This design was run with a modified .lib file in place of the original IHP SG13G2 PDK's. Gate delays, capacitances and power were changed (see the excerpt below), so these are not the results of the original IHP SG13G2. The PDK's .lef, .gds and wire RC files are unchanged.

--- src/rtl/sccb_bus_monitor_if.sv ---
// ---------------------------------------------------------------------------
// sccb_bus_monitor_if
// Record stream carried from the SCCB bus monitor to its consumer (an ILA
// probe or a PS-readable register block). The head of the record FIFO is
// presented first-word-fall-through; a record leaves on rec_valid & rec_ready.
//
// Signals:
//   rec_valid    head record valid
//   rec_ready    consumer accepts the head record
//   rec_data     captured bytes, byte k in [8k+7:8k], first byte at k=0
//   rec_nbytes   number of complete bytes stored
//   rec_nack     bit k = 9th (acknowledge) bit of byte k, 1 = NACK
//   rec_trunc    more complete bytes were seen than could be stored
//   rec_partial  transaction ended part-way through a byte
//   rec_restart  record closed by a repeated START (0 = closed by STOP)
//
// Modports: master = monitor side, slave = consumer side.
// ---------------------------------------------------------------------------
interface sccb_bus_monitor_if #(
    parameter int MAX_BYTES = 4
);
    localparam int NBW = $clog2(MAX_BYTES + 1);

    logic                   rec_valid;
    logic                   rec_ready;
    logic [8*MAX_BYTES-1:0] rec_data;
    logic [NBW-1:0]         rec_nbytes;
    logic [MAX_BYTES-1:0]   rec_nack;
    logic                   rec_trunc;
    logic                   rec_partial;
    logic                   rec_restart;

    modport master (
        output rec_valid, rec_data, rec_nbytes, rec_nack,
               rec_trunc, rec_partial, rec_restart,
        input  rec_ready
    );

    modport slave (
        input  rec_valid, rec_data, rec_nbytes, rec_nack,
               rec_trunc, rec_partial, rec_restart,
        output rec_ready
    );
endinterface

--- src/rtl/sccb_bus_monitor.sv ---
// ---------------------------------------------------------------------------
// sccb_bus_monitor
// Passive SCCB/I2C sniffer. SCL/SDA are synchronised and glitch-filtered,
// START/STOP/repeated-START and clock edges are detected on the filtered
// levels, and each transaction is assembled into a record that is pushed into
// a first-word-fall-through FIFO. The bus is only observed, never driven.
//
// Ports:
//   clk, rst     system clock, asynchronous active-high reset
//   enable       monitor enable; low forces the FSM idle and drops the
//                record being assembled
//   scl_in/sda_in raw pad levels
//   rec          record stream (master modport of sccb_bus_monitor_if)
//   bus_busy     high between START and STOP
//   shift_out    every sampled bit, shifted in at bit 0 on each SCL rise
//   fifo_level   records currently stored
//   drop_cnt     records lost because the FIFO was full (saturating)
// ---------------------------------------------------------------------------
module sccb_bus_monitor #(
    parameter int SYNC_STAGES   = 2,
    parameter int GLITCH_CYCLES = 3,
    parameter int MAX_BYTES     = 4,
    parameter int FIFO_DEPTH    = 8,
    parameter int SHIFT_W       = 32
) (
    input  logic                             clk,
    input  logic                             rst,
    input  logic                             enable,
    input  logic                             scl_in,
    input  logic                             sda_in,
    sccb_bus_monitor_if.master               rec,
    output logic                             bus_busy,
    output logic [SHIFT_W-1:0]               shift_out,
    output logic [$clog2(FIFO_DEPTH+1)-1:0]  fifo_level,
    output logic [15:0]                      drop_cnt
);
    localparam int NBW = $clog2(MAX_BYTES + 1);
    localparam int GCW = $clog2(GLITCH_CYCLES + 1);
    localparam int AW  = $clog2(FIFO_DEPTH);
    localparam int LW  = $clog2(FIFO_DEPTH + 1);
    localparam int RW  = 8*MAX_BYTES + NBW + MAX_BYTES + 3;

    typedef enum logic [1:0] {S_IDLE, S_ACTIVE, S_EMIT} state_t;

    // Synchroniser chains (index 0 = SCL, 1 = SDA after the chain)
    logic [SYNC_STAGES-1:0] r_scl_sync, r_sda_sync;
    logic [1:0]             w_sync_out;
    logic [1:0]             r_filt, r_filt_d;
    logic [1:0][GCW-1:0]    r_gcnt;

    logic w_scl_rise, w_scl_fall, w_start, w_stop;

    state_t r_state, w_next;
    logic   w_clear, w_close, w_emit, w_capture, w_commit;

    logic [3:0]             r_bit_cnt;
    logic [NBW-1:0]         r_byte_cnt;
    logic                   r_pend, r_pend_val;
    logic                   r_trunc, r_restart, r_busy;
    logic [7:0]             r_cur;
    logic [8*MAX_BYTES-1:0] r_data;
    logic [MAX_BYTES-1:0]   r_nack;
    logic [SHIFT_W-1:0]     r_shift;

    logic [RW-1:0]          r_mem [FIFO_DEPTH];
    logic [LW-1:0]          r_wptr, r_rptr;
    logic [LW-1:0]          w_level;
    logic [RW-1:0]          w_rec, w_head;
    logic                   w_partial, w_has, w_full, w_pop, w_push, w_drop;
    logic [15:0]            r_drop;

    // ---- synchronise and filter ----
    always_ff @(posedge clk or posedge rst) begin
        if (rst) begin
            r_scl_sync <= '1;
            r_sda_sync <= '1;
        end else begin
            r_scl_sync <= {r_scl_sync[SYNC_STAGES-2:0], scl_in};
            r_sda_sync <= {r_sda_sync[SYNC_STAGES-2:0], sda_in};
        end
    end

    assign w_sync_out = {r_sda_sync[SYNC_STAGES-1], r_scl_sync[SYNC_STAGES-1]};

    // A filtered level flips only after GLITCH_CYCLES consecutive differing
    // samples; any agreeing sample restarts the count.
    always_ff @(posedge clk or posedge rst) begin
        if (rst) begin
            r_filt   <= 2'b11;
            r_filt_d <= 2'b11;
            r_gcnt   <= '0;
        end else begin
            r_filt_d <= r_filt;
            for (int i = 0; i < 2; i++) begin
                if (w_sync_out[i] == r_filt[i]) begin
                    r_gcnt[i] <= '0;
                end else if (r_gcnt[i] == GCW'(GLITCH_CYCLES - 1)) begin
                    r_filt[i] <= w_sync_out[i];
                    r_gcnt[i] <= '0;
                end else begin
                    r_gcnt[i] <= r_gcnt[i] + 1'b1;
                end
            end
        end
    end

    // ---- event detection on filtered levels ----
    // START/STOP need SCL high in both cycles, so a simultaneous SCL/SDA
    // change is only ever seen as an SCL edge.
    assign w_scl_rise = ~r_filt_d[0] &  r_filt[0];
    assign w_scl_fall =  r_filt_d[0] & ~r_filt[0];
    assign w_start    =  r_filt_d[0] &  r_filt[0] &  r_filt_d[1] & ~r_filt[1];
    assign w_stop     =  r_filt_d[0] &  r_filt[0] & ~r_filt_d[1] &  r_filt[1];

    // ---- transaction FSM ----
    always_ff @(posedge clk or posedge rst) begin
        if (rst) r_state <= S_IDLE;
        else     r_state <= w_next;
    end

    always_comb begin
        w_next  = r_state;
        w_clear = 1'b0;
        w_close = 1'b0;
        w_emit  = 1'b0;
        case (r_state)
            S_IDLE: begin
                if (enable && w_start) begin
                    w_next  = S_ACTIVE;
                    w_clear = 1'b1;
                end
            end
            S_ACTIVE: begin
                if (!enable) begin
                    w_next = S_IDLE;
                end else if (w_stop || w_start) begin
                    w_next  = S_EMIT;
                    w_close = 1'b1;
                end
            end
            S_EMIT: begin
                if (!enable) begin
                    w_next = S_IDLE;
                end else begin
                    w_emit = 1'b1;
                    if (r_restart) begin
                        w_next  = S_ACTIVE;
                        w_clear = 1'b1;
                    end else begin
                        w_next = S_IDLE;
                    end
                end
            end
            default: w_next = S_IDLE;
        endcase
    end

    // The bit is sampled at the SCL rise but only counted at the following
    // fall. The SCL rise that precedes a STOP or repeated START carries no
    // data; holding it pending lets the STOP/START cancel it.
    assign w_capture = (r_state == S_ACTIVE) & enable & w_scl_rise;
    assign w_commit  = (r_state == S_ACTIVE) & enable & w_scl_fall & r_pend;

    always_ff @(posedge clk or posedge rst) begin
        if (rst) begin
            r_bit_cnt  <= '0;
            r_byte_cnt <= '0;
            r_pend     <= 1'b0;
            r_trunc    <= 1'b0;
            r_restart  <= 1'b0;
        end else if (w_clear) begin
            r_bit_cnt  <= '0;
            r_byte_cnt <= '0;
            r_pend     <= 1'b0;
            r_trunc    <= 1'b0;
            r_restart  <= 1'b0;
        end else begin
            if (w_capture) begin
                r_pend <= 1'b1;
            end else if (w_commit) begin
                r_pend <= 1'b0;
                if (r_bit_cnt == 4'd8) begin
                    r_bit_cnt <= '0;
                    if (r_byte_cnt == NBW'(MAX_BYTES)) r_trunc <= 1'b1;
                    else                               r_byte_cnt <= r_byte_cnt + 1'b1;
                end else begin
                    r_bit_cnt <= r_bit_cnt + 1'b1;
                end
            end
            if (w_close) begin
                r_restart <= w_start;
                r_pend    <= 1'b0;
            end
        end
    end

    // Record payload; cleared at each START so unused bytes/NACK bits read 0.
    always_ff @(posedge clk) begin
        if (w_capture) r_pend_val <= r_filt[1];
        if (w_clear) begin
            r_data <= '0;
            r_nack <= '0;
        end else if (w_commit) begin
            if (r_bit_cnt != 4'd8) begin
                r_cur <= {r_cur[6:0], r_pend_val};
            end else begin
                for (int k = 0; k < MAX_BYTES; k++) begin
                    if (r_byte_cnt == NBW'(k)) begin
                        r_data[8*k +: 8] <= r_cur;
                        r_nack[k]        <= r_pend_val;
                    end
                end
            end
        end
    end

    // ---- raw shift register and bus busy ----
    always_ff @(posedge clk or posedge rst) begin
        if (rst) begin
            r_shift <= '0;
            r_busy  <= 1'b0;
        end else begin
            if (w_scl_rise) r_shift <= {r_shift[SHIFT_W-2:0], r_filt[1]};
            if (enable && w_start)       r_busy <= 1'b1;
            else if (w_stop || !enable)  r_busy <= 1'b0;
        end
    end

    // ---- record FIFO ----
    assign w_partial = (r_bit_cnt != 4'd0);
    assign w_has     = (r_byte_cnt != '0) | w_partial;
    assign w_level   = r_wptr - r_rptr;
    assign w_full    = (w_level == LW'(FIFO_DEPTH));
    assign w_pop     = rec.rec_valid & rec.rec_ready;
    assign w_push    = w_emit & w_has & (~w_full | w_pop);
    assign w_drop    = w_emit & w_has & w_full & ~w_pop;
    assign w_rec     = {r_restart, w_partial, r_trunc, r_nack, r_byte_cnt, r_data};

    always_ff @(posedge clk) begin
        if (w_push) r_mem[r_wptr[AW-1:0]] <= w_rec;
    end

    always_ff @(posedge clk or posedge rst) begin
        if (rst) begin
            r_wptr <= '0;
            r_rptr <= '0;
            r_drop <= '0;
        end else begin
            if (w_push) r_wptr <= r_wptr + 1'b1;
            if (w_pop)  r_rptr <= r_rptr + 1'b1;
            if (w_drop && r_drop != 16'hFFFF) r_drop <= r_drop + 1'b1;
        end
    end

    // Fields read zero while the FIFO is empty.
    assign rec.rec_valid = (w_level != '0);
    assign w_head = rec.rec_valid ? r_mem[r_rptr[AW-1:0]] : '0;
    assign {rec.rec_restart, rec.rec_partial, rec.rec_trunc,
            rec.rec_nack, rec.rec_nbytes, rec.rec_data} = w_head;

    assign bus_busy   = r_busy;
    assign shift_out  = r_shift;
    assign fifo_level = w_level;
    assign drop_cnt   = r_drop;
endmodule

--- src/flat_wrapper.sv ---
// flat-port wrapper written by rule: the top's interface ports become plain ports
module sccb_bus_monitor_flat 
#(
    parameter int SYNC_STAGES   = 2,
    parameter int GLITCH_CYCLES = 3,
    parameter int MAX_BYTES     = 4,
    parameter int FIFO_DEPTH    = 8,
    parameter int SHIFT_W       = 32
)
  (clk, rst, enable, scl_in, sda_in, bus_busy, shift_out, fifo_level, drop_cnt, rec_rec_valid, rec_rec_data, rec_rec_nbytes, rec_rec_nack, rec_rec_trunc, rec_rec_partial, rec_rec_restart, rec_rec_ready);
  sccb_bus_monitor_if #(.MAX_BYTES(MAX_BYTES)) rec_i ();
  input  logic clk;
  input  logic rst;
  input  logic enable;
  input  logic scl_in;
  input  logic sda_in;
  output logic bus_busy;
  output logic [SHIFT_W-1:0] shift_out;
  output logic [$clog2(FIFO_DEPTH+1)-1:0] fifo_level;
  output logic [15:0] drop_cnt;
  output wire logic [$bits(rec_i.rec_valid)-1:0] rec_rec_valid;
  output wire logic [$bits(rec_i.rec_data)-1:0] rec_rec_data;
  output wire logic [$bits(rec_i.rec_nbytes)-1:0] rec_rec_nbytes;
  output wire logic [$bits(rec_i.rec_nack)-1:0] rec_rec_nack;
  output wire logic [$bits(rec_i.rec_trunc)-1:0] rec_rec_trunc;
  output wire logic [$bits(rec_i.rec_partial)-1:0] rec_rec_partial;
  output wire logic [$bits(rec_i.rec_restart)-1:0] rec_rec_restart;
  input wire logic [$bits(rec_i.rec_ready)-1:0] rec_rec_ready;
  assign rec_rec_valid = rec_i.rec_valid;
  assign rec_rec_data = rec_i.rec_data;
  assign rec_rec_nbytes = rec_i.rec_nbytes;
  assign rec_rec_nack = rec_i.rec_nack;
  assign rec_rec_trunc = rec_i.rec_trunc;
  assign rec_rec_partial = rec_i.rec_partial;
  assign rec_rec_restart = rec_i.rec_restart;
  assign rec_i.rec_ready = rec_rec_ready;
  sccb_bus_monitor #(.SYNC_STAGES(SYNC_STAGES), .GLITCH_CYCLES(GLITCH_CYCLES), .MAX_BYTES(MAX_BYTES), .FIFO_DEPTH(FIFO_DEPTH), .SHIFT_W(SHIFT_W)) u_core (.clk(clk), .rst(rst), .enable(enable), .scl_in(scl_in), .sda_in(sda_in), .rec(rec_i), .bus_busy(bus_busy), .shift_out(shift_out), .fifo_level(fifo_level), .drop_cnt(drop_cnt));
endmodule
--- config.mk ---
export PLATFORM = ihp-sg13g2
export DESIGN_NAME = sccb_bus_monitor_flat
export DESIGN_NICKNAME = d
export VERILOG_FILES = /design/src/rtl/sccb_bus_monitor_if.sv /design/src/rtl/sccb_bus_monitor.sv /design/src/flat_wrapper.sv
export SDC_FILE = /design/constraint.sdc
export NUM_CORES = 1
export LEC_CHECK = 0
export BUFFER_PORTS_ARGS = -buffer_cell sg13g2_buf_2
export CELL_PAD_IN_SITES_DETAIL_PLACEMENT = 1
export CELL_PAD_IN_SITES_GLOBAL_PLACEMENT = 2
export CORE_MARGIN = 20
export CORE_UTILIZATION = 30
export CTS_CLUSTER_SIZE = 5
export DETAILED_ROUTE_END_ITERATION = 16
export GPL_TIMING_DRIVEN = 0
export LIB_FILES = /design/modified/sg13g2_stdcell_typ_1p20V_25C.lib
export PLACE_DENSITY = 0.67
export SYNTH_ARGS = -nofsm -noshare
export SYNTH_HDL_FRONTEND = slang
export SYNTH_SLANG_ARGS = --single-unit
export TNS_END_PERCENT = 100
--- constraint.sdc ---
create_clock -name clk -period 5 [get_ports clk]
set_input_delay 0.5 -clock clk [delete_from_list [all_inputs] [get_ports clk]]
set_output_delay 0.5 -clock clk [all_outputs]
set_load 0.02 [all_outputs]
--- ihp-sg13g2_excerpts/config.mk ---
# From ihp-sg13g2/config.mk (excerpt)
# The design's config.mk overrides what is set with ?=.
export DONT_USE_CELLS += \
sg13g2_lgcp_1 \
sg13g2_sighold \
sg13g2_slgcp_1 \
sg13g2_dfrbp_2
export CORE_MARGIN ?= 17.5
export PLACE_DENSITY ?= 0.65
export MIN_ROUTING_LAYER    ?= Metal2
export MAX_ROUTING_LAYER    ?= Metal5
--- ihp-sg13g2_excerpts/tech.lef ---
# From ihp-sg13g2/lef/sg13g2_tech.lef (excerpt)
LAYER Metal1
  TYPE ROUTING ;
  DIRECTION HORIZONTAL ;
  PITCH 0.42 ;
  WIDTH 0.16 ;
END Metal1
LAYER Metal2
  TYPE ROUTING ;
  DIRECTION VERTICAL ;
  PITCH 0.48 ;
  WIDTH 0.20 ;
END Metal2
LAYER Metal3
  TYPE ROUTING ;
  DIRECTION HORIZONTAL ;
  PITCH 0.42 ;
  WIDTH 0.20 ;
END Metal3
LAYER Metal4
  TYPE ROUTING ;
  DIRECTION VERTICAL ;
  PITCH 0.48 ;
  WIDTH 0.20 ;
END Metal4
LAYER Metal5
  TYPE ROUTING ;
  DIRECTION HORIZONTAL ;
  PITCH 0.42 ;
  WIDTH 0.20 ;
END Metal5
# From ihp-sg13g2/lef/sg13g2_stdcell.lef (excerpt)
SITE CoreSite
  CLASS CORE ;
  SIZE 0.48 BY 3.78 ;
END CoreSite
--- ihp-sg13g2_excerpts/setRC.tcl ---
# From ihp-sg13g2/setRC.tcl (excerpt)
# Resistance in kohm and capacitance in pF, per um of wire. Final timing uses extracted values instead.
set_layer_rc -layer Metal2 -resistance 2.53519E-03 -capacitance 1.69121E-04
set_layer_rc -layer Metal3 -resistance 1.54329E-03 -capacitance 1.82832E-04
set_layer_rc -layer Metal4 -resistance 6.31424E-04 -capacitance 1.66454E-04
set_layer_rc -layer Metal5 -resistance 6.84051E-04 -capacitance 8.57431E-05
set_wire_rc -signal -resistance 2.07259E-03 -capacitance 1.73072E-04
set_wire_rc -clock -resistance 2.48603E-03 -capacitance 1.44812E-04
--- ihp-sg13g2_excerpts/modified/cells.lib ---
/* modified .lib (not the original values) */
/* An excerpt, not the whole library; the values are the modified ones that the flow read. Cells:
   for some kinds of gate, the type with the most total area after synthesis (run 1). It also covers
   part of the worst setup path after layout (run 1). Some of that path's arcs have their delay
   table, with only the index points near the path's slews and loads. Where several tables fit an
   arc's edges, the slowest sets its delay; tables that set no delay on this path are left out.
   Further tables are examples, with their first few index points only. Other cells, attributes and
   tables are omitted. */
/* /design/modified/sg13g2_stdcell_typ_1p20V_25C.lib (modified) */
library (sg13g2_stdcell_typ_1p20V_25C) {
  delay_model : table_lookup;
  capacitive_load_unit (1,pf);
  leakage_power_unit : "1pW";
  time_unit : "1ns";
  voltage_unit : "1V";
  input_threshold_pct_fall : 50;
  input_threshold_pct_rise : 50;
  nom_voltage : 1.2;
  output_threshold_pct_fall : 50;
  output_threshold_pct_rise : 50;
  slew_lower_threshold_pct_fall : 20;
  slew_lower_threshold_pct_rise : 20;
  slew_upper_threshold_pct_fall : 80;
  slew_upper_threshold_pct_rise : 80;
  power_lut_template (POWER_7x7ds1) {
    variable_1 : input_transition_time;
    variable_2 : total_output_net_capacitance;
  }
  lu_table_template (TIMING_DELAY_7x7ds1) {
    variable_1 : input_net_transition;
    variable_2 : total_output_net_capacitance;
  }
  power_lut_template (passive_POWER_7x1ds1) {
    variable_1 : input_transition_time;
  }
  cell (sg13g2_a21oi_1) {
    area : 9.072;
    cell_leakage_power : 82.4234;
    pin (Y) {
      direction : "output";
      function : "!((A1*A2)+B1)";
      timing () {
        related_pin : "B1";
        timing_sense : negative_unate;
        timing_type : combinational;
        when : "(A1 * !A2)";
        cell_fall (TIMING_DELAY_7x7ds1) {
          index_1 ("0.3294, 0.6408, 1.263");
          index_2 ("0.001, 0.0234, 0.039");
          values ( \
            "0.0705636, 0.206756, 0.263456", \
            "0.0902977, 0.282609, 0.35997", \
            "0.11463, 0.387467, 0.498386" \
          );
        }
      }
    }
    pin (A1) {
      direction : "input";
      capacitance : 0.00334545;
    }
    pin (A2) {
      direction : "input";
      capacitance : 0.00338493;
    }
    pin (B1) {
      direction : "input";
      capacitance : 0.0031949;
    }
  }
  cell (sg13g2_and2_1) {
    area : 9.072;
    cell_leakage_power : 119.721;
    pin (X) {
      direction : "output";
      function : "(A*B)";
      timing () {
        related_pin : "A";
        timing_sense : positive_unate;
        timing_type : combinational;
        cell_rise (TIMING_DELAY_7x7ds1) {
          index_1 ("0.0186, 0.0966");
          index_2 ("0.001, 0.0234");
          values ( \
            "0.0875127, 0.178308", \
            "0.130003, 0.222083" \
          );
        }
      }
    }
    pin (A) {
      direction : "input";
      capacitance : 0.00259341;
    }
    pin (B) {
      direction : "input";
      capacitance : 0.00258684;
    }
  }
  cell (sg13g2_buf_8) {
    area : 23.5872;
    cell_leakage_power : 775.813;
    pin (X) {
      direction : "output";
      function : "A";
      timing () {
        related_pin : "A";
        timing_sense : positive_unate;
        timing_type : combinational;
        cell_rise (TIMING_DELAY_7x7ds1) {
          index_1 ("0.0186, 0.0966");
          index_2 ("0.001, 0.1872");
          values ( \
            "0.0776599, 0.178908", \
            "0.130213, 0.233096" \
          );
        }
      }
    }
    pin (A) {
      direction : "input";
      capacitance : 0.00728091;
    }
  }
  cell (sg13g2_dfrbpq_1) {
    area : 48.9888;
    cell_leakage_power : 382.887;
    pin (Q) {
      direction : "output";
      function : "IQ";
      timing () {
        related_pin : "CLK";
        timing_sense : non_unate;
        timing_type : rising_edge;
        cell_rise (TIMING_DELAY_7x7ds1) {
          index_1 ("0.0186, 0.0966");
          index_2 ("0.001, 0.0234");
          values ( \
            "0.165691, 0.234849", \
            "0.205516, 0.275284" \
          );
        }
      }
    }
    pin (CLK) {
      direction : "input";
      capacitance : 0.00274198;
      internal_power () {
        rise_power (passive_POWER_7x1ds1) {
          index_1 ("0.0186, 0.0966, 0.174");
          values ( \
            "0.0140294, 0.0135388, 0.0135724" \
          );
        }
      }
    }
    pin (D) {
      direction : "input";
      capacitance : 0.00140542;
    }
    pin (RESET_B) {
      direction : "input";
      capacitance : 0.00503579;
    }
    ff (IQ,IQN) {
      clear : "RESET_B'";
      clocked_on : "CLK";
      next_state : "D";
    }
  }
  cell (sg13g2_inv_1) {
    area : 5.4432;
    cell_leakage_power : 73.7137;
    pin (Y) {
      direction : "output";
      function : "!(A)";
      timing () {
        related_pin : "A";
        timing_sense : negative_unate;
        timing_type : combinational;
        cell_rise (TIMING_DELAY_7x7ds1) {
          index_1 ("0.0186, 0.0966, 0.174");
          index_2 ("0.001, 0.0234");
          values ( \
            "0.0238551, 0.0984804", \
            "0.0462067, 0.14776", \
            "0.0573728, 0.186795" \
          );
        }
      }
    }
    pin (A) {
      direction : "input";
      capacitance : 0.0025807;
    }
  }
  cell (sg13g2_mux2_1) {
    area : 18.144;
    cell_leakage_power : 261.119;
    pin (X) {
      direction : "output";
      function : "(!S*A0)+(S*A1)";
      timing () {
        related_pin : "A0";
        timing_sense : positive_unate;
        timing_type : combinational;
        cell_rise (TIMING_DELAY_7x7ds1) {
          index_1 ("0.0186, 0.0966, 0.174");
          index_2 ("0.001, 0.0234");
          values ( \
            "0.0832059, 0.157582", \
            "0.120608, 0.195335", \
            "0.14606, 0.221728" \
          );
        }
      }
      internal_power () {
        related_pin : "S";
        rise_power (POWER_7x7ds1) {
          index_1 ("0.0186, 0.0966, 0.174");
          index_2 ("0.001, 0.0234");
          values ( \
            "0.0108014, 0.0112543", \
            "0.0106927, 0.0111226", \
            "0.0106555, 0.0110012" \
          );
        }
      }
    }
    pin (A0) {
      direction : "input";
      capacitance : 0.00241908;
    }
    pin (A1) {
      direction : "input";
      capacitance : 0.00250961;
    }
    pin (S) {
      direction : "input";
      capacitance : 0.00439377;
    }
  }
  cell (sg13g2_nand2_1) {
    area : 7.2576;
    cell_leakage_power : 111.306;
    pin (Y) {
      direction : "output";
      function : "!(A*B)";
      timing () {
        related_pin : "A";
        timing_sense : negative_unate;
        timing_type : combinational;
        cell_rise (TIMING_DELAY_7x7ds1) {
          index_1 ("0.0186, 0.0966, 0.174");
          index_2 ("0.001, 0.0234");
          values ( \
            "0.0254442, 0.0972835", \
            "0.0489503, 0.145055", \
            "0.0606808, 0.182905" \
          );
        }
      }
      internal_power () {
        related_pin : "B";
        rise_power (POWER_7x7ds1) {
          index_1 ("0.0186, 0.0966");
          index_2 ("0.001, 0.0234, 0.039");
          values ( \
            "0.00182224, 0.00196007, 0.00193701", \
            "0.00167973, 0.0018329, 0.00183776" \
          );
        }
      }
    }
    pin (A) {
      direction : "input";
      capacitance : 0.00259734;
    }
    pin (B) {
      direction : "input";
      capacitance : 0.00268031;
    }
  }
  cell (sg13g2_nor2_1) {
    area : 7.2576;
    cell_leakage_power : 72.1434;
    pin (Y) {
      direction : "output";
      function : "!(A+B)";
      timing () {
        related_pin : "A";
        timing_sense : negative_unate;
        timing_type : combinational;
        cell_rise (TIMING_DELAY_7x7ds1) {
          index_1 ("0.0186, 0.0966");
          index_2 ("0.001, 0.0234, 0.039");
          values ( \
            "0.0343973, 0.141792, 0.215411", \
            "0.0538007, 0.167313, 0.241179" \
          );
        }
      }
    }
    pin (A) {
      direction : "input";
      capacitance : 0.00319271;
    }
    pin (B) {
      direction : "input";
      capacitance : 0.00306501;
    }
  }
  cell (sg13g2_o21ai_1) {
    area : 9.072;
    cell_leakage_power : 126.64;
    pin (Y) {
      direction : "output";
      function : "!((A1+A2)*B1)";
      timing () {
        related_pin : "A1";
        timing_sense : negative_unate;
        timing_type : combinational;
        cell_rise (TIMING_DELAY_7x7ds1) {
          index_1 ("0.0186, 0.0966");
          index_2 ("0.001, 0.0234");
          values ( \
            "0.0521364, 0.174429", \
            "0.0743717, 0.199705" \
          );
        }
      }
    }
    pin (A1) {
      direction : "input";
      capacitance : 0.00266352;
    }
    pin (A2) {
      direction : "input";
      capacitance : 0.00263907;
    }
    pin (B1) {
      direction : "input";
      capacitance : 0.00253561;
    }
  }
  cell (sg13g2_or3_1) {
    area : 12.7008;
    cell_leakage_power : 84.1269;
    pin (X) {
      direction : "output";
      function : "(A+B+C)";
      timing () {
        related_pin : "B";
        timing_sense : positive_unate;
        timing_type : combinational;
        cell_fall (TIMING_DELAY_7x7ds1) {
          index_1 ("0.0966, 0.174, 0.3294");
          index_2 ("0.001, 0.0234");
          values ( \
            "0.12658, 0.187537", \
            "0.143507, 0.205745", \
            "0.169408, 0.234341" \
          );
        }
      }
    }
    pin (A) {
      direction : "input";
      capacitance : 0.00267206;
    }
    pin (B) {
      direction : "input";
      capacitance : 0.00260346;
    }
    pin (C) {
      direction : "input";
      capacitance : 0.00247517;
    }
  }
  cell (sg13g2_tiehi) {
    area : 7.2576;
    cell_leakage_power : 70.26;
    pin (L_HI) {
      direction : "output";
      function : "1";
    }
  }
  cell (sg13g2_xnor2_1) {
    area : 14.5152;
    cell_leakage_power : 126.599;
    pin (Y) {
      direction : "output";
      function : "!(A^B)";
    }
    pin (A) {
      direction : "input";
      capacitance : 0.00432878;
    }
    pin (B) {
      direction : "input";
      capacitance : 0.003918;
    }
  }
  cell (sg13g2_xor2_1) {
    area : 14.5152;
    pin (X) {
      direction : "output";
      function : "(A^B)";
      timing () {
        related_pin : "B";
        timing_sense : non_unate;
        timing_type : combinational;
        cell_fall (TIMING_DELAY_7x7ds1) {
          index_1 ("0.3294, 0.6408, 1.263");
          index_2 ("0.001, 0.0234");
          values ( \
            "0.116544, 0.282592", \
            "0.153233, 0.373427", \
            "0.202489, 0.502967" \
          );
        }
      }
    }
    pin (A) {
      direction : "input";
      capacitance : 0.00442386;
    }
    pin (B) {
      direction : "input";
      capacitance : 0.00395442;
    }
  }
}
# results with the modified .lib
; ---- Cells and area after synthesis (run 1), for the excerpt's cell types
[synth_cells_by_type]
columns = cell, n, total_area_um2
row1 = dfrbpq_1, 462, 22632.8
row2 = mux2_1, 368, 6677.0
row3 = nand2_1, 168, 1219.3
row4 = buf_8, 43, 1014.2
row5 = a21oi_1, 86, 780.2
row6 = o21ai_1, 30, 272.2
row7 = xnor2_1, 17, 246.8
row8 = nor2_1, 28, 203.2
row9 = xor2_1, 13, 188.7
row10 = and2_1, 13, 117.9
row11 = inv_1, 21, 114.3
row12 = or3_1, 2, 25.4
row13 = tiehi, 1, 7.3
row14 = types not in the excerpt (20), 291, 5261.7
row15 = total, 1543, 38761.0

; ---- Slew, load and delay along the final worst setup path (run 1)
; With extracted wires. A load is pins plus wire; the timer also models wire resistance, so a delay can differ from the table's value at that load.
[layout_path_start]
kind = register to output
launch_clk_at_ns = 0.4668
[layout_arcs]
columns = cell, pins, edges, input_wire_delay_ns, in_slew_ns, fanout, load_cap_pF, cell_delay_ns
row1 = dfrbpq_1, CLK to Q, rise to rise, 0.0000, 0.0314, 1, 0.0092, 0.1976
row2 = buf_8, A to X, rise to rise, 0.0001, 0.0500, 3, 0.0428, 0.1209
row3 = buf_1, A to X, rise to rise, 0.0007, 0.0481, 8, 0.0963, 0.4585
row4 = xor2_1, B to X, rise to fall, 0.0027, 0.5478, 3, 0.0179, 0.2963
row5 = or3_1, B to X, fall to fall, 0.0003, 0.2265, 1, 0.0049, 0.1633
row6 = a21oi_1, B1 to Y, fall to rise, 0.0000, 0.0342, 2, 0.0082, 0.0928
row7 = buf_2, A to X, rise to rise, 0.0001, 0.0924, 3, 0.0640, 0.2572
row8 = buf_1, A to X, rise to rise, 0.0010, 0.1895, 8, 0.0791, 0.4561
row9 = buf_2, A to X, rise to rise, 0.0027, 0.4523, 3, 0.0199, 0.2850
row10 = buf_1, A to X, rise to rise, 0.0003, 0.0884, 8, 0.0592, 0.3404
row11 = a21oi_1, B1 to Y, rise to fall, 0.0005, 0.3410, 1, 0.0161, 0.1640
row12 = buf_2, A to X, fall to fall, 0.0005, 0.1325, 1, 0.0259, 0.1984
[layout_path_end]
arrival_time_ns = 3.5071
required_ns = 4.5000
path_slack_ns = 0.9929

# results with the modified .lib
==> flow_summary.toml, run 1 <==
[floorplan]
die_area_um2 = 159600
initial_core_util = 0.3038
rows = 94
n_tap_cell = 0
die_h_um = 399.5
core_area_um2 = 127600
die_x_um = 399.5
io_pins = 102

[place]
place_congestion = 0.5018
dpl.cell_count = 2167
io_buffers = 100
placed_cell_area_um2 = 43470
hpwl_mm = 64.23
dp_slack_ns = 1.336

[critical_path]
cpPeakStageDelay_ns = 0.46
path_depth = 11
critPathRequiredTime_ns = 4.50
cp-start-kind = "register"
critPathTopFamily = "buffers and inverters"
cp.arrival_ns = 3.51
crit_fanout = 8
ff2ff_path_depth = 13
cp_cell_sequence = "buf_8 > buf_1 > xor2_1 > or3_1 > a21oi_1 > buf_2 > buf_1 > buf_2 > buf_1 > a21oi_1 > buf_2"
path_class = "reg -> out"
crit_start = "u_core.r_rptr[2]"
r2r-start = "u_core.r_rptr[2]"
end_kind = "output port"
cpMaxStageDelayCell = "buf_1"
path_buf_inv = 7

[synthesis]
synth_top_area_share = 0.5839
ys_types = 33
synth_area_um2 = 38760
synth_area_per_cell_um2 = 25.12
ys_seq_area_frac = 0.5839
yosysTopAreaCell = "dfrbpq_1"
synth.area.top_cells = "dfrbpq_1 58%, mux2_1 17%, mux4_1 8.3%"
yosys_most_used_dff = "dfrbpq_1"
syn_inst = 1543
yosys_warnings = 1
synth-seq-cells = 462

[sta]
final-setup-viol-count = 0
finalCritPeriodShare = 0.8014
drv_slew = 0
hold_viol = 0
drv_fanout = 1
period_minus_slack_ns = 4.007
rsz0062_at_grt = "no"
finClkSkew_ns = 0.03045
slew_headroom = 0.7130
tightest_slew_ns = 0.7197
fmax_mhz = 249.6
tns_ns = 0
setup_ws_ns = 0.9929

[cells_and_area]
antenna_cells = 0
final_common_cell = "dfrbpq_1"
instances_no_fill = 2281
drive_gt1_frac = 0.1306
syn_to_final_growth_pct = 25.44
fill_cells = 8201
stdcell_area_um2 = 48620
nets = 2285
final_cell_mix = "462 x dfrbpq_1, 381 x tiehi, 368 x mux2_1, 241 x buf_1, 168 x nand2_1"

[clock_tree]
cts_tree = "done"
ctsHoldBuffers = 0
postCtsSetupBuffers = 0
clockBufferDepth = 3
post_cts_resized = 0
cts_htree_levels = 4
clock-root-buffer = "buf_16"
numCtsBuffers = 110
clkSlewWorstSetupHoldPaths_ns = 0.03
clock_sinks = 462
insertion_delay_ns = 0.50

[worst_hold_path]
hp-class = "in -> reg"
hp-start = "sda_in"
holdPathStages = 2

[global_route]
grt_max_degree = 17
antenna_found_initial = 0
first_global_vias = 14974
track_usage = 0.06998
overflow = 0
grt_pass1_wl_mm = 124.4

[power]
p_total_mw = 13.28
leakage_nw = 6042
power_density_nw_per_um2 = 273.0
ir_drop_v = 0.003617

[detailed_routing]
vias = 13276
wl_mm = 85.11
vias_per_cell = 5.820
final_antenna_net_count = 0
first_pass_iters = 6
drc_errors = 0
wl_per_cell_um = 37.31
drt_iter0_drc = 487

[run_status]
status = "complete, but fails checks"
violations = "fanout limit"

[flow_run]
cap_violations = 0
[synthesized netlist by cell type (2+ instances only)]
library cell,number
a21oi_1,86
a221oi_1,2
and2_1,13
and3_2,3
buf_1,97
buf_16,6
buf_2,22
buf_4,5
buf_8,43
dfrbpq_1,462
inv_1,21
mux2_1,368
mux4_1,84
nand2_1,168
nand2b_1,13
nand3_1,11
nand3b_1,3
nand4_1,6
nor2_1,28
nor2b_1,10
nor3_1,14
nor4_1,7
nor4_2,3
o21ai_1,30
or3_1,2
xnor2_1,17
xor2_1,13
[power breakdown]
group / total (mW) / switching (mW) / internal, mW
Clock: 4.59 / 1.28 / 3.31
Sequential: 6.63 / 0.0506 / 6.58
Combinational: 2.05 / 0.855 / 1.20
[state kept, by name, summed over array words and instances, names as in the netlist, 2 cells and up]
register / count
u_core.r_mem: 336
u_core.r_data: 32
u_core.shift_out: 32
u_core.drop_cnt: 16
u_core.r_cur: 8
u_core.r_bit_cnt: 4
u_core.r_gcnt: 4
u_core.r_nack: 4
u_core.r_rptr: 4
u_core.r_wptr: 4
u_core.r_byte_cnt: 3
u_core.r_filt: 2
u_core.r_filt_d: 2
u_core.r_scl_sync: 2
u_core.r_sda_sync: 2
u_core.r_state: 2
[final timing paths]
path	endpoint	slack, ns
setup / recovery	rec_rec_data[24]	0.99
hold / removal	u_core.r_sda_sync[0]	0.16
setup reg to reg	u_core.r_mem[4][24]	1.40
hold reg to reg	u_core.r_sda_sync[1]	0.20
max in group asynchronous	u_core.shift_out[19]	2.83
min in group asynchronous	u_core.r_state[1]	0.82
[final cells by class]
| class | instances | area, um2 | share of cell area |
|---|---|---|---|
| clock buffers | 114 | 5149 | 0.1059 |
| multi-input cells | 886 | 13740 | 0.2827 |
| inverters | 21 | 114.3 | 0.002351 |
| repair buffers | 244 | 1952 | 0.04015 |
| plain buffers | 173 | 2263 | 0.04654 |
| flip-flops and latches | 462 | 22630 | 0.4655 |
| tie cells | 381 | 2765 | 0.05687 |
[routing by layer]
metal   vias to the layer above  global-route usage  routed length [um]
Metal2                     6196              0.1709               45960
Metal3                       81              0.1144               38210
Metal1                     6999                   -                   -
Metal4                        0                   0                 934
Metal5                        -                   0                   0
[worst register-to-register path, stage by stage (launching register included)]
cell and delay (ns):
dfrbpq_1 0.20, buf_8 0.12, buf_1 0.46, xor2_1 0.30, nor4_2 0.16, a221oi_1 0.15, buf_8 0.17, buf_1 0.20
nand3_1 0.11, buf_8 0.14, buf_1 0.53, buf_8 0.31, buf_1 0.39, mux2_1 0.27
[through the flow]
| stage | utilization | hold WS [ns] |
|---|---|---|
| 5_1_grt | 0.3811 | 0.08069 |
| 3_3_place_gp | 0.3326 | 0.1961 |
| 6_report | 0.3811 | 0.1632 |
| 2_1_floorplan | - | 0.1949 |
| 3_5_place_dp | 0.3408 | 0.1961 |
| 4_1_cts | 0.3811 | 0.09458 |
[cells by family after synthesis]
| logic type | after synthesis | share of synthesized area |
|---|---|---|
| and+or+nand+nor | 284 | 0.06001 |
| xor gates and xnor gates | 30 | 0.01123 |
| AOI/OAI and AO/OA | 120 | 0.02851 |
| muxes | 452 | 0.2548 |
| other | 1 | 0.0001872 |
| buffers and inverters | 194 | 0.06132 |
| DFF | 462 | 0.5839 |
Note: power is estimated with default switching activity, not from simulation.
==> inputs of run 2 (changes only) <==
--- a/config.mk
+++ b/config.mk
@@ -5,6 +5,7 @@
 export SDC_FILE = /design/constraint.sdc
 export NUM_CORES = 1
 export LEC_CHECK = 0
+export ABC_AREA = 1
 export BUFFER_PORTS_ARGS = -buffer_cell sg13g2_buf_2
 export CELL_PAD_IN_SITES_DETAIL_PLACEMENT = 1
 export CELL_PAD_IN_SITES_GLOBAL_PLACEMENT = 2
@@ -14,7 +15,7 @@
 export DETAILED_ROUTE_END_ITERATION = 16
 export GPL_TIMING_DRIVEN = 0
 export LIB_FILES = /design/modified/sg13g2_stdcell_typ_1p20V_25C.lib
-export PLACE_DENSITY = 0.67
+export PLACE_DENSITY = 0.73
 export SYNTH_ARGS = -nofsm -noshare
 export SYNTH_HDL_FRONTEND = slang
 export SYNTH_SLANG_ARGS = --single-unit
==> constraint.sdc (replaced) <==
create_clock -name clk -period 3.35 [get_ports clk]
set_input_delay 0.335 -clock clk [delete_from_list [all_inputs] [get_ports clk]]
set_output_delay 0.335 -clock clk [all_outputs]
set_load 0.02 [all_outputs]
# results with the modified .lib
==> run 2 against run 1 <==
Effect of this change: the flow still finishes with violations (fanout limit); sequential cell count is the same; clock skew shrank 0.0056 ns; count of clock-buffer cells in the layout is the same; die area grew 1.8%; routed wire length grew 57%; sequential power grew 60%; combinational power grew 150%; area after synthesis grew 2.0%; via count grew 39%.
==> flow_summary.toml, run 2 <==
[run_status]
status = "complete, but fails checks"
violations = "fanout limit"

[floorplan]
die_area_um2 = 162400
io_pins = 102
initial_core_util = 0.3037
rows = 95
n_tap_cell = 0
die_x_um = 402.9
core_area_um2 = 130100
die_h_um = 402.9

[power]
ir_drop_v = 0.008640
p_total_mw = 22.58
power_density_nw_per_um2 = 451.6
leakage_nw = 6012

[critical_path]
ff2ff_setup_slack_ns = 0.26
critPathRequiredTime_ns = 3.01
r2r-end = "u_core.r_mem[1][20]"
crit_fanout = 8
cp-endpoint = "rec_rec_data[23]"
cp_cell_sequence = "buf_8 > inv_8 > nor2_1 > buf_1 > buf_1 > buf_2 > a221oi_1 > a221oi_1 > buf_2"
cpPeakStageDelay_ns = 0.49
path_depth = 9
cp.arrival_ns = 2.89
cp-start-kind = "register"
cpMaxStageDelayCell = "buf_1"
path_buf_inv = 6
r2r-start = "u_core.r_bit_cnt[0]"
end_kind = "output port"
path_class = "reg -> out"
ff2ff_path_depth = 17
crit_start = "u_core.r_rptr[1]"
critPathTopFamily = "buffers and inverters"

[cells_and_area]
syn_to_final_growth_pct = 26.52
fill_cells = 8862
instances_no_fill = 2923
final_cell_mix = "462 x dfrbpq_1, 381 x tiehi, 314 x a21oi_1, 255 x nor2_1, 229 x o21ai_1"
final_common_cell = "dfrbpq_1"
drive_gt1_frac = 0.1601
stdcell_area_um2 = 50000
final_util = 0.3842
nets = 2927
largest_register_ffs = 336
antenna_cells = 0

[worst_hold_path]
hp-class = "in -> reg"

[sta]
setup_ws_ns = 0.1243
finalCritPeriodShare = 0.9629
fmax_mhz = 310.0
hold_viol = 0
finClkSkew_ns = 0.02487
drv_fanout = 1
slew_headroom = 0.6720
period_minus_slack_ns = 3.226
tns_ns = 0
final-setup-viol-count = 0
tightest_slew_ns = 0.8225
hold_ws_ns = 0.1161
drv_slew = 0
rsz0062_at_grt = "no"

[global_route]
grt_pass1_wl_mm = 181.4
antenna_found_initial = 0
first_global_vias = 19038
overflow = 0
track_usage = 0.1065
grt_max_degree = 17

[clock_tree]
cts_tree = "done"
clock_sinks = 462
cts_htree_levels = 4
clkSlewWorstSetupHoldPaths_ns = 0.03
insertion_delay_ns = 0.50
clockBufferDepth = 3
clock-root-buffer = "buf_16"
numCtsBuffers = 110

[detailed_routing]
wl_per_cell_um = 45.60
drt_iter0_drc = 1286
final_antenna_net_count = 0
wl_mm = 133.3
first_pass_iters = 5
vias_per_cell = 6.332
drc_errors = 0
vias = 18508

[synthesis]
post-synth-top-count-cell = "dfrbpq_1"
yosysTopAreaCell = "dfrbpq_1"
ys_seq_area_frac = 0.5727
synth.area.top_cells = "dfrbpq_1 57%, a21oi_1 7.2%, o21ai_1 5.3%"
synth_common_cells = "462 x dfrbpq_1, 314 x a21oi_1, 255 x nor2_1"
synth_top_area_share = 0.5727
ys_types = 33
synth_area_um2 = 39520
yosys_most_used_dff = "dfrbpq_1"
synth_area_per_cell_um2 = 18.26
synth-seq-cells = 462
yosys_warnings = 1
syn_inst = 2164

[place]
place_congestion = 0.4973
io_buffers = 100
dpl.cell_count = 2806
placed_cell_area_um2 = 44360
dp_slack_ns = -0.7967
hpwl_mm = 102.3

[flow_run]
cap_violations = 0
[run 2: cell types whose count changed after synthesis, sizes merged, moves of 84 or more]
cell,change
mux2,-305
a21oi,+254
nor2,+252
o21ai,+199
inv,+131
mux4,-84
[run 2: cells by family after synthesis]
logic type | Yosys count | share of synthesized area
AO/OA/AOI/OAI | 658 | 0.1644
AND/OR/NAND/NOR | 607 | 0.1242
flip-flops | 462 | 0.5727
buffers and inverters | 353 | 0.1022
multiplexers | 63 | 0.02893
XOR/XNOR | 20 | 0.007346
other | 1 | 0.0001837
[run 2: power by group]
part	switching (mW)	internal (mW)
Sequential	0.201	10.4
Combinational	3.44	1.63
Clock	1.98	4.94
[run 2: timing repair]
action / in CTS / in global routing
hold buffers: 2 / 1
pin swaps: 4 / 4
setup endpoints to repair: 272 / 101
resized for setup: 83 / 31
hold endpoints to repair: 2 / 1
cloned: 0 / 0
setup buffers: 1 / 0
[run 2: how the worst min path moves through the flow]
stage	start	endpoint	slack [ns]	depth (start not counted)
final	rec_rec_ready	u_core.r_rptr[1]	0.12	3
after global routing	rec_rec_ready	u_core.r_rptr[1]	0.07	3
after CTS	enable	u_core.bus_busy	0.008	3
after detailed placement	u_core.r_sda_sync[0]	u_core.r_sda_sync[1]	0.20	0
after global placement	u_core.r_sda_sync[0]	u_core.r_sda_sync[1]	0.20	0
after floorplan	u_core.r_scl_sync[0]	u_core.r_scl_sync[1]	0.19	0
[run 2: tightest hold or removal path, delay by kind of cell]
kind,cells,cell delay (ns)
buffers and inverters,1,0.10
AND/OR/NAND/NOR,1,0.06
AO/OA/AOI/OAI,1,0.06
[run 2: layer usage]
layer / GRT usage / up-vias / wire length (um)
Metal1: - / 8823 / -
Metal2: 0.2439 / 9002 / 63580
Metal3: 0.1801 / 664 / 62020
Metal4: 0.008309 / 19 / 7569
Metal5: 0 / - / 134
[run 2: final cells by class]
cell class | instances | area [um2] | area share
sequential | 462 | 22630 | 0.4527
multi-input combinational | 1348 | 12840 | 0.2569
clock buffer | 114 | 5149 | 0.1030
buffer | 200 | 3241 | 0.06481
tie | 381 | 2765 | 0.05531
timing repair buffer | 266 | 2498 | 0.04997
inverter | 152 | 867.3 | 0.01735
==> inputs of run 3 (changes only) <==
--- a/config.mk
+++ b/config.mk
@@ -10,12 +10,12 @@
 export CELL_PAD_IN_SITES_DETAIL_PLACEMENT = 1
 export CELL_PAD_IN_SITES_GLOBAL_PLACEMENT = 2
 export CORE_MARGIN = 20
-export CORE_UTILIZATION = 30
+export CORE_UTILIZATION = 39
 export CTS_CLUSTER_SIZE = 5
 export DETAILED_ROUTE_END_ITERATION = 16
 export GPL_TIMING_DRIVEN = 0
 export LIB_FILES = /design/modified/sg13g2_stdcell_typ_1p20V_25C.lib
-export PLACE_DENSITY = 0.73
+export PLACE_DENSITY = 0.89
 export SYNTH_ARGS = -nofsm -noshare
 export SYNTH_HDL_FRONTEND = slang
 export SYNTH_SLANG_ARGS = --single-unit
# results with the modified .lib
==> run 3 against run 2 <==
Effect of this change: the flow still finishes with violations (fanout limit); power down 0.75%; first-iteration DRC count up 20%; die area decreased by 21%; final cell count unchanged; critical path type is now reg -> reg; largest power group unchanged; highest routed layer unchanged.
==> flow_summary.toml, run 3 (synthesized netlist as in run 2, its figures left out) <==
[global_route]
gr-usage-metal3 = 0.2091
grt.busiest_layer = "Metal2"
metal4_usage = 0.02109
use_metal2 = 0.2954
first_global_vias = 18958
overflow = 0
track_usage = 0.1295
grt_max_degree = 17
grt_pass1_wl_mm = 176.4
antenna_found_initial = 0

[place]
hpwl_mm = 96.73
io_buffers = 100
place_congestion = 0.4990
dpl.cell_count = 2806

[detailed_routing]
wl_per_cell_um = 43.70
drt_iter0_drc = 1540
drc_errors = 0
first_pass_iters = 5
vias = 18881
wl_mm = 127.7
final_antenna_net_count = 0
vias_per_cell = 6.459

[cells_and_area]
syn_to_final_growth_pct = 26.36
final_cell_mix = "462 x dfrbpq_1, 381 x tiehi, 314 x a21oi_1, 255 x nor2_1, 229 x o21ai_1"
nets = 2927
largest_register_ffs = 336
final_common_cell = "dfrbpq_1"
antenna_cells = 0
drive_gt1_frac = 0.1570
instances_no_fill = 2923

[critical_path]
crit_fanout = 8
path_class = "reg -> reg"
cpMaxStageDelayCell = "buf_1"
end_kind = "register"
cp.arrival_ns = 3.62
crit_top_cell = "buf_1"
cp-start-kind = "register"
cp_cell_sequence = "buf_2 > nor3_1 > buf_2 > buf_1 > a21oi_1 > o21ai_1 > buf_4 > nor2_2 > nand2_2 > nor2_1 > buf_8 > buf_16 > buf_1 > buf_8 > buf_1 > a21oi_1"
critPathRequiredTime_ns = 3.68
cpPeakStageDelay_ns = 0.53

[sta]
drv_slew = 0
final-setup-viol-count = 0
tns_ns = 0
slew_headroom = 0.6961
drv_fanout = 1
finClkSkew_ns = 0.009852
period_minus_slack_ns = 3.286
tightest_slew_ns = 0.7620
fmax_mhz = 304.3
finalCritPeriodShare = 0.9809
rsz0062_at_grt = "no"
hold_viol = 0

[clock_tree]
numCtsBuffers = 110
clock_sinks = 462
insertion_delay_ns = 0.48
cts_htree_levels = 4
cts_tree = "done"
clockBufferDepth = 3
clock-root-buffer = "buf_16"
clkSlewWorstSetupHoldPaths_ns = 0.03

[worst_hold_path]
hp-class = "in -> reg"

[flow_run]
cap_violations = 0

[power]
leakage_nw = 3707
ir_drop_v = 0.009810
p_total_mw = 22.41
power_density_nw_per_um2 = 448.8

[run_status]
status = "complete, but fails checks"
violations = "fanout limit"

[floorplan]
n_tap_cell = 0
core_area_um2 = 99690
die_h_um = 358.3
die_x_um = 358.3
initial_core_util = 0.3964
die_area_um2 = 128400
rows = 83
io_pins = 102
run 3: critical path, delay by kind of cell (launching register included):
family,cells,cell delay [ns]
AND/OR/NAND/NOR,4,0.26
buffers and inverters,9,2.16
flip-flops,1,0.18
AO/OA/AOI/OAI,3,0.54
run 3: worst paths after layout:
kind                                      start                    to  slack [ns]  cells past startpoint
max                         u_core.r_bit_cnt[2]    u_core.r_mem[6][3]        0.06                     16
min                                      enable       u_core.bus_busy        0.08                      3
max reg2reg                 u_core.r_bit_cnt[2]    u_core.r_mem[6][3]        0.06                     16
min reg2reg                u_core.r_sda_sync[0]  u_core.r_sda_sync[1]        0.21                      0
max in group asynchronous                   rst    u_core.drop_cnt[3]        1.63                      6
min in group asynchronous                   rst      u_core.r_wptr[2]        0.57                      3
run 3: layout make-up:
cell class,instances,area (um2)
fillers,6462,49760
flip-flops and latches,462,22630
multi-input cells,1348,12850
clock buffers,114,5149
plain buffers,200,3204
tie cells,381,2765
repair buffers,266,2464
inverters,152,867.3
run 3: layer usage:
metal	up-vias	share of wire	routed length (um)
Metal1	8810	-	-
Metal2	9156	0.46	59170
Metal3	860	0.44	56840
Metal4	55	0.083	10640
Metal5	-	0.0085	1082
run 3: metrics by stage:
| step | cell area, um2 | hold slack [ns] | worst slack, ns | util |
|---|---|---|---|---|
| detailed placement | 44360 | 0.1980 | -0.6527 | 0.4449 |
| CTS | 49800 | 0.02136 | 0.0001610 | 0.4996 |
| global placement | 43180 | 0.1971 | 0.4170 | 0.4332 |
| floorplan | 42280 | 0.1949 | 1.171 | - |
| finish | 49930 | 0.08084 | 0.06391 | 0.5009 |
| global route | 49930 | 0.01979 | 0.005485 | 0.5009 |
run 3: timing repair:
action / 4_1_cts / 5_1_grt
hold buffers: 2 / 0
pin swaps: 3 / 1
setup buffers: 1 / 1
gates resized for setup: 66 / 29
endpoints found under the hold margin: 2 / 0
endpoints found under the setup margin: 187 / 105
run 3: where the power goes:
group	internal (mW)	switching, mW	total (mW)
registers	10.4	0.207	10.6
clock network	4.94	1.96	6.90
logic	1.61	3.32	4.92
